$ cat config.mk
export PLATFORM = asap7
export DESIGN_NAME = pipe_hazard_ctrl
export DESIGN_NICKNAME = d
export VERILOG_FILES = /design/src/rtl/pipe_hazard_ctrl.sv
export SDC_FILE = /design/constraint.sdc
export NUM_CORES = 1
export LEC_CHECK = 0
export BUFFER_PORTS_ARGS = -buffer_cell BUFx3_ASAP7_75t_R
export CELL_PAD_IN_SITES_DETAIL_PLACEMENT = 0
export CELL_PAD_IN_SITES_GLOBAL_PLACEMENT = 1
export CORE_MARGIN = 1.2
export CORE_UTILIZATION = 39
export CORNER = TC
export CTS_CLUSTER_DIAMETER = 50
export DETAILED_ROUTE_END_ITERATION = 6
export PLACE_DENSITY = 0.76
export SYNTH_ARGS = -nofsm -noshare
export SYNTH_HDL_FRONTEND = slang
export SYNTH_SLANG_ARGS = --single-unit
$ cat constraint.sdc
# times in ps, capacitances in fF
create_clock -name clk_i -period 380 [get_ports clk_i]
set_clock_uncertainty 20 [all_clocks]
set_input_delay 0 -clock clk_i [delete_from_list [all_inputs] [get_ports clk_i]]
set_output_delay 0 -clock clk_i [all_outputs]
set_load 2 [all_outputs]
$ cat src/rtl/pipe_hazard_ctrl.sv
// Stall/flush sequencer for the 5-stage RV32 pipeline: post-reset fill, LSU wait
// states with timeout, load-use bubbles and taken-branch redirects, plus perf counters.
module pipe_hazard_ctrl #(
  parameter int unsigned INIT_CYCLES = 4,
  parameter int unsigned MEM_TIMEOUT = 64,
  parameter int unsigned CNT_W       = 32
) (
  input  logic             clk_i,
  input  logic             reset_ni,
  input  logic [4:0]       id_rs1_addr_i,
  input  logic [4:0]       id_rs2_addr_i,
  input  logic             id_rs1_used_i,
  input  logic             id_rs2_used_i,
  input  logic [4:0]       ex_rd_addr_i,
  input  logic             ex_rd_wren_i,
  input  logic             ex_is_load_i,
  input  logic             ex_br_taken_i,
  input  logic             mem_req_i,
  input  logic             dmem_ready_i,
  output logic             pc_en_o,
  output logic             if_id_en_o,
  output logic             if_id_flush_o,
  output logic             id_ex_en_o,
  output logic             id_ex_flush_o,
  output logic             ex_mem_en_o,
  output logic             mem_wb_en_o,
  output logic             mem_wb_flush_o,
  output logic [CNT_W-1:0] stall_cnt_o,
  output logic [CNT_W-1:0] flush_cnt_o,
  output logic             timeout_err_o
);

  localparam int unsigned WAIT_W = $clog2(MEM_TIMEOUT + 1);
  localparam int unsigned INIT_W = (INIT_CYCLES > 1) ? $clog2(INIT_CYCLES) : 1;
  localparam logic [INIT_W-1:0] INIT_LAST = INIT_W'(INIT_CYCLES - 1);
  localparam logic [WAIT_W-1:0] WAIT_LAST = WAIT_W'(MEM_TIMEOUT - 1);

  typedef enum logic [1:0] {
    ST_INIT     = 2'd0,
    ST_RUN      = 2'd1,
    ST_MEM_WAIT = 2'd2
  } state_t;

  state_t            state_q, state_d;
  logic [INIT_W-1:0] init_q, init_d;
  logic [WAIT_W-1:0] wait_q, wait_d;
  logic              err_q, err_d;
  logic [CNT_W-1:0]  stall_q, flush_q;
  logic              stall_inc, flush_inc;

  logic memstall, loaduse, rs1_hit, rs2_hit, timeout, stall_now;

  assign memstall = mem_req_i & ~dmem_ready_i;
  assign rs1_hit  = id_rs1_used_i & (id_rs1_addr_i == ex_rd_addr_i);
  assign rs2_hit  = id_rs2_used_i & (id_rs2_addr_i == ex_rd_addr_i);
  assign loaduse  = ex_is_load_i & ex_rd_wren_i & (ex_rd_addr_i != 5'd0) & (rs1_hit | rs2_hit);

  // The MEM_TIMEOUT-th consecutive wait cycle is released as if the LSU were ready.
  assign timeout   = (state_q == ST_MEM_WAIT) & memstall & (wait_q >= WAIT_LAST);
  assign stall_now = memstall & ~timeout;

  always_comb begin
    // NOTE: every output and next-state value gets a default first, so no path
    // through the case below can leave one unassigned and infer a latch.
    pc_en_o        = 1'b1;
    if_id_en_o     = 1'b1;
    if_id_flush_o  = 1'b0;
    id_ex_en_o     = 1'b1;
    id_ex_flush_o  = 1'b0;
    ex_mem_en_o    = 1'b1;
    mem_wb_en_o    = 1'b1;
    mem_wb_flush_o = 1'b0;
    state_d        = state_q;
    init_d         = init_q;
    wait_d         = wait_q;
    err_d          = err_q;
    flush_inc      = 1'b0;

    case (state_q)
      ST_INIT: begin
        pc_en_o        = 1'b0;
        if_id_flush_o  = 1'b1;
        id_ex_flush_o  = 1'b1;
        mem_wb_flush_o = 1'b1;
        if (init_q == INIT_LAST) begin
          state_d = ST_RUN;
        end else begin
          init_d = init_q + INIT_W'(1);
        end
      end

      default: begin
        if (timeout) begin
          err_d = 1'b1;
        end

        if (stall_now) begin
          pc_en_o        = 1'b0;
          if_id_en_o     = 1'b0;
          id_ex_en_o     = 1'b0;
          ex_mem_en_o    = 1'b0;
          mem_wb_flush_o = 1'b1;
          state_d        = ST_MEM_WAIT;
          wait_d         = (state_q == ST_MEM_WAIT) ? wait_q + WAIT_W'(1) : WAIT_W'(1);
        end else begin
          state_d = ST_RUN;
          wait_d  = '0;
          // Branch outranks load-use: the dependent instruction in ID is killed anyway.
          if (ex_br_taken_i) begin
            if_id_flush_o = 1'b1;
            id_ex_flush_o = 1'b1;
            flush_inc     = 1'b1;
          end else if (loaduse) begin
            pc_en_o       = 1'b0;
            if_id_en_o    = 1'b0;
            id_ex_flush_o = 1'b1;
          end
        end
      end
    endcase
  end

  assign stall_inc = (state_q != ST_INIT) & ~pc_en_o;

  // NOTE: sequential state uses non-blocking assignments so every register
  // samples the pre-edge values, independent of statement order.
  always_ff @(posedge clk_i) begin
    if (!reset_ni) begin
      state_q <= ST_INIT;
      init_q  <= '0;
      wait_q  <= '0;
      err_q   <= 1'b0;
      stall_q <= '0;
      flush_q <= '0;
    end else begin
      state_q <= state_d;
      init_q  <= init_d;
      wait_q  <= wait_d;
      err_q   <= err_d;
      if (stall_inc) stall_q <= stall_q + CNT_W'(1);
      if (flush_inc) flush_q <= flush_q + CNT_W'(1);
    end
  end

  assign stall_cnt_o   = stall_q;
  assign flush_cnt_o   = flush_q;
  assign timeout_err_o = err_q;

endmodule

Word-level counts from Yosys, hierarchy flattened:

Cells that the tools add are included.

* input port bits: 24
* logic and storage cells: 59
* flip-flop bits (word level): 76
* output and inout bits: 73

* reduce and logical (&&, ||, !) cells: 5
* multiplexer cells: 22
* magnitude comparators: 1
* bitwise logic cells: 16
* add/subtract/negate cells: 4
* eq/ne operators: 5

Operators by type and width (count)
* adder 32 x 1 -> 32 bit (second input constant): 2
* two-way mux 1 bit: 17
* two-way mux 7 bit: 2
* AND 1 bit: 10
* == test 5 bit: 2
* adder 7 x 1 -> 7 bit (second input constant): 1
* >= comparator 7 x 6 -> 1 bit (second input constant): 1
* two-way mux 2 bit: 3
* NOT 1 bit: 5
* nonzero test 5 bit: 1
* == test 2 bit (second input constant): 2
* AND reduction 2 bit: 2
* adder 2 x 1 -> 2 bit (second input constant): 1
* logical NOT 2 bit: 1
* inequality test 2 bit (second input constant): 1
* nonzero test 2 bit: 1
* OR 1 bit: 1

Depth between registers and ports, before layout:

Gate-level depths: netlist of the first run.

* word-level depth: 10
* depth in mapped cells: 10

Worst setup path after synthesis of the first run:

OpenSTA, ideal clock, no wires.

* path kind: reg-to-reg
* start: reg flush_q[5], in the netlist flush_cnt_o[5]
* end: reg flush_q[30], in the netlist flush_cnt_o[30]
* path buffers: 1
* stages on the path, launching flop included: 9
* slack: -1.6 ps
* period minus slack after synthesis: 381.6 ps
* arrival time: 341.5 ps
* path through: DFFHQNx1 > OR4x1 > OR5x1 > OR2x2 > OR5x1 > BUFx3 > OR4x1 > NAND2x1 > AND3x2

* longest elaborated chain between the ends: 1

RTL lines
* start: declaration: RTL line 48 `logic [CNT_W-1:0] stall_q, flush_q;`
* start signal: assignment: RTL line 141 `if (flush_inc) flush_q <= flush_q + CNT_W'(1);`
* adder 32 x 1 -> 32 bit: RTL line 141

Every way passes these cells.
A chain may end at the register's enable or synchronous reset.

Final worst setup path of the first run:

* start: reg flush_q[4], in the netlist flush_cnt_o[4]
* end: reg flush_q[28], in the netlist flush_cnt_o[28]

Same word-level chain as after synthesis.

==> results.json, run 1 <==
{
  "status": "complete, no violations",
  "crit_path_start": "flush_cnt_o[4]",
  "clock-sinks": 75,
  "grt_pass1_vias": 4133,
  "via_per_inst": 6.258,
  "min_period_over_period_pct": 98.02,
  "ir_drop_mv": 2.028,
  "synth_top_area_share_pct": 37.68,
  "ioPinCount": 97,
  "path_class": "reg -> reg",
  "setup_slack_ps": 7.528,
  "htree_levels": 3,
  "regToRegStartpoint": "flush_cnt_o[4]",
  "grt_start_max_net_pins": 54,
  "timing.max_cap.violations": 0,
  "worstPathArrival_ps": 405,
  "finalMaxSlewViolations": 0,
  "insertion_delay_ps": 65,
  "clk_pin_slew_ps": 24,
  "netlist_area_um2": 58.04,
  "finalSetupTns_ps": 0,
  "leakage_nw": 81.35,
  "grt_use_total_pct": 6.914,
  "wl_mm": 1.184,
  "finalSetupViolations": 0,
  "required_ps": 412,
  "cts_tree": "built",
  "hold_slack_ps": 6.783,
  "cts_made_buffers": 9,
  "fillerInstances": 807,
  "root_buffer": "BUFx4",
  "ys.flop_type": "DFFHQNx1",
  "async_reset_ff_share_pct": 0,
  "post-dp-hpwl_um": 897.4,
  "rsz0062_at_grt": "yes",
  "ys_top_cells_by_count": "INVx1 (92), DFFHQNx1 (75), AND2x2 (37)",
  "gr-total-overflow": 0,
  "first_pass_iters": 4,
  "start_kind": "flop",
  "die_w_um": 14.60,
  "wl_m3_um": 528,
  "clock.fmax_mhz": 2685,
  "end_kind": "flop",
  "ant_nets": 0,
  "p_per_area_nw_per_um2": 6282,
  "area_growth_pct": 25.07,
  "synth.area.top_cells": "DFFHQNx1 (38%), XNOR2x2 (9.1%), INVx1 (6.9%), AND2x2 (5.6%), OR3x1 (4.7%)",
  "finalWeightedCongestion": 0.5321,
  "syn_inst": 476,
  "min_path_type": "in -> reg",
  "hold_violations": 0,
  "port_buffers": 95,
  "drt-m2-wl_um": 488,
  "max_slew_margin_pct": 59.62,
  "num_rows": 44,
  "clk_path_buf_depth": 2,
  "yosysTopAreaCell": "DFFHQNx1",
  "synth.avg_cell_area_um2": 0.1219,
  "worstMarginPinSlew_ps": 129.2,
  "start_util_pct": 40.21,
  "yosysWarnings": 1,
  "hold_start": "reset_ni",
  "crit_fanout": 7,
  "dr_total_vias": 4318,
  "die_y_um": 14.60,
  "ys_seq_elements": 75,
  "core_um2": 144.3,
  "antennaDiodeCount": 0,
  "p_total_w": 0.0004560,
  "m4_length_um": 116,
  "synthDistinctLibCells": 28,
  "fin_nets": 622,
  "wl_per_cell_um": 1.716,
  "die_area_um2": 213.1,
  "post-place-ws_ps": 0.2121,
  "grt_pass1_wl_mm": 1.906,
  "drc_errors": 0,
  "synth-seq-area-share_pct": 37.68,
  "drt_iter0_drc": 65,
  "syn_nets": 500,
  "yosysMostFrequentCell": "INVx1",
  "fin_crit_ps": 372.5,
  "fin_util_pct": 50.29,
  "drive_above_1_share_pct": 46.18
}
cells by family (layout without fill, tap and decap cells):
| kind of cell | count (synthesis) | count (layout) | share of synthesized area [%] |
|---|---|---|---|
| other cells | 1 | 1 | 0.07536 |
| xor+xnor | 37 | 37 | 10.32 |
| compound gates | 80 | 80 | 14.90 |
| flops | 75 | 75 | 37.68 |
| simple gates | 172 | 172 | 27.63 |
| buf+inv | 111 | 237 | 9.395 |
path summary, 6_finish.rpt:
kind                      to  slack (ps)  cells past startpoint
max          flush_cnt_o[28]           8                      8
min          stall_cnt_o[18]           7                      5
min reg2reg  stall_cnt_o[20]          36                      1
max reg2reg  flush_cnt_o[28]           8                      8
state kept, by name (all words and copies together), names as in the netlist:
signal	flops
wait_q	6
state_q	2
stall_cnt_o	32
flush_cnt_o	32
init_q	2
timeout_err_o	1
area by class of cell:
type	instances	area [um^2]	area share, %
Clock buffer	13	1.881	2.591
Multi-Input combinational cell	289	30.69	42.28
Inverter	92	4.039	5.563
Timing Repair Buffer	130	11.36	15.65
Tap cell	88	2.566	3.535
Tie cell	1	0.04374	0.06025
Sequential cell	75	21.87	30.13
Clock inverter	2	0.1458	0.2008
placed cells by master (no fill, tap or decap), drive strengths merged, types with 11 or more instances in the layout:
master    n
BUF     143
INV      94
DFFHQN   75
AND2     38
XNOR2    37
OR3      31
OA21     25
AND3     25
OR4      23
OA211    18
AO21     15
OR2      15
OAI21    14
NOR2     13
NAND2    11
critical path: stages, from the launching register on:
cell and delay, ps:
DFFHQNx1 56, OR4x1 50, OR5x1 55, OR2x2 29, OR3x2 45, BUFx3 30
OR3x1 35, NAND2x1 13, AND3x1 26
report_power, final:
group / total, W / switching (W) / leakage [nW] / internal, W
combinational: 0.0000376 / 0.0000177 / 62.2 / 0.0000198
clock: 0.000183 / 0.0000852 / 2.69 / 0.0000975
sequential: 0.000236 / 0.000000925 / 16.4 / 0.000235
total: 0.000456 / 0.000104 / 81.4 / 0.000352
through the flow:
step | instance area, um^2 | std cells
detailed placement | 69.68 | 665
finish | 72.59 | 690
floorplan | 58.04 | 476
CTS | 72.13 | 685
global route | 72.59 | 690
global placement | 69.68 | 665
routing by layer:
metal | vias to the layer above | global-route usage (%) | share of wire [%]
M1 | 1797 | - | -
M2 | 2248 | 15.11 | 41
M3 | 215 | 12.61 | 45
M4 | 58 | 3.073 | 9.8
M5 | 0 | 3.187 | 4.2
M6 | 0 | 0 | 0
M7 | - | 0 | 0
what timing repair did:
action	in CTS	in global routing
hold buffers	5	0
setup buffers	0	5
pin swaps	0	1
endpoints found under the setup margin	1	4
gates resized for setup	3	2
hold endpoints to repair	23	0
No activity file was read; power rests on OpenSTA's default activity.
==> run 2: changes to the inputs <==
- CELL_PAD_IN_SITES_DETAIL_PLACEMENT: 0 -> not set
- CELL_PAD_IN_SITES_GLOBAL_PLACEMENT: 1 -> not set
- CORE_UTILIZATION: 39 -> 40
- PLACE_DENSITY: 0.76 -> 0.62
==> run 2 against run 1 <==
Effect of this change:
- via count decreased by 0.28%
- non-clock buffer count fell by 6
- worst setup slack improved by 0.76 ps
- routed wire length decreased by 1.4%
- clock-buffer cell count increased by 2
- first-iteration DRC count is 3.1% higher
- combinational power is 1% lower
- flip-flop and latch count unchanged
- highest routed layer unchanged
==> results.json, run 2 (synthesis results as in run 1) <==
{
  "worstMarginPinSlew_ps": 156.8,
  "fin_nets": 616,
  "fillerInstances": 769,
  "core_um2": 142.4,
  "end_kind": "flop",
  "timing.max_cap.violations": 0,
  "clock.fmax_mhz": 2690,
  "finalSetupViolations": 0,
  "mostFrequentLayoutCells": "BUFx3 (119), INVx1 (92), DFFHQNx1 (75)",
  "clk_pin_slew_ps": 26,
  "crit_fanout": 7,
  "post-place-ws_ps": 5.043,
  "status": "complete, no violations",
  "setup_slack_ps": 8.285,
  "die_area_um2": 208.7,
  "final_area_um2": 72.70,
  "wl_per_cell_um": 1.705,
  "hold_violations": 0,
  "area_growth_pct": 25.24,
  "cts_made_buffers": 9,
  "clock-sinks": 75,
  "ir_drop_mv": 2.628,
  "grt_pass1_vias": 4084,
  "grt_use_total_pct": 6.942,
  "drive_above_1_share_pct": 45.56,
  "rsz0062_at_grt": "no",
  "clk_path_buf_depth": 2,
  "wl_mm": 1.168,
  "num_rows": 44,
  "hold_slack_ps": 10.52,
  "antennaDiodeCount": 0,
  "root_buffer": "BUFx4",
  "stdcell_count": 685,
  "leakage_nw": 81.02,
  "final_common_cell": "BUFx3",
  "dpl_cell_area_um2": 69.50,
  "p_per_area_nw_per_um2": 6893,
  "start_util_pct": 40.76,
  "die_w_um": 14.45,
  "finalWeightedCongestion": 0.5360,
  "htree_levels": 3,
  "insertion_delay_ps": 65,
  "grt_start_max_net_pins": 67,
  "first_pass_iters": 4,
  "finalMaxSlewViolations": 0,
  "r2r_cells": 8,
  "max_slew_margin_pct": 51.00,
  "via_per_inst": 6.286,
  "cts_tree": "built",
  "drc_errors": 0,
  "grt_pass1_wl_mm": 1.891,
  "dpl.cell_count": 663,
  "min_path_type": "in -> reg",
  "fin_crit_ps": 371.7,
  "ant_nets": 0,
  "port_buffers": 95,
  "post-dp-hpwl_um": 871.5,
  "dr_total_vias": 4306,
  "ioPinCount": 97,
  "path_class": "reg -> reg",
  "drt_iter0_drc": 67,
  "finalSetupTns_ps": 0,
  "hold_depth": 7,
  "required_ps": 412,
  "gr-total-overflow": 0,
  "start_kind": "flop",
  "die_y_um": 14.45,
  "min_period_over_period_pct": 97.82,
  "worstPathArrival_ps": 404
}
==> run 2: final timing paths <==
| check | startpoint | end | slack, ps |
|---|---|---|---|
| max | wait_q[2] | flush_cnt_o[10] | 8 |
| min | reset_ni | stall_cnt_o[20] | 11 |
| max reg2reg | wait_q[2] | flush_cnt_o[10] | 8 |
| min reg2reg | stall_cnt_o[20] | stall_cnt_o[20] | 36 |
==> run 2: metrics by stage <==
step                      utilization, %  total power (W)
after floorplan                        -        0.0002699
after global placement             48.80        0.0002820
after detailed placement           48.80        0.0002823
after CTS                          50.97        0.0005045
after global routing               51.04        0.0005133
final                              51.04        0.0005011
==> run 2: cell type report <==
class	count	area, um^2	share of cell area (%)
clock buffers	15	2.610	3.590
tie cells	1	0.04374	0.06017
multi-input cells	289	30.69	42.22
repair buffers	124	10.77	14.82
flip-flops and latches	75	21.87	30.08
inverters	92	4.024	5.535
well taps	88	2.566	3.530
clock inverters	1	0.1166	0.1604
==> run 2: report_power, final <==
| part | switching (W) | internal [W] |
|---|---|---|
| clock | 0.0000878 | 0.000140 |
| sequential | 0.000000963 | 0.000235 |
| combinational | 0.0000178 | 0.0000193 |
==> run 2: worst max-delay path: stages, from the launching register on <==
cell	delay (ps)
DFFHQNx1	61
OR3x1	44
OR3x1	37
AO221x1	41
BUFx3	30
OR2x2	35
OR4x1	42
XNOR2x2	30
AND2x2	19
==> run 2: timing repair <==
item	4_1_cts	5_1_grt
setup buffers	0	1
hold buffers	5	0
resized for setup	0	1
endpoints found under the hold margin	11	0
setup endpoints to repair	0	1
==> run 2: routing by layer <==
| metal | wire length [um] | up-vias | track usage, % |
|---|---|---|---|
| M2 | 476 | 2245 | 14.81 |
| M3 | 526 | 229 | 13.01 |
| M7 | 0 | - | 0 |
| M5 | 31 | 0 | 1.903 |
| M6 | 0 | 0 | 0 |
| M4 | 133 | 46 | 4.359 |
| M1 | - | 1786 | - |
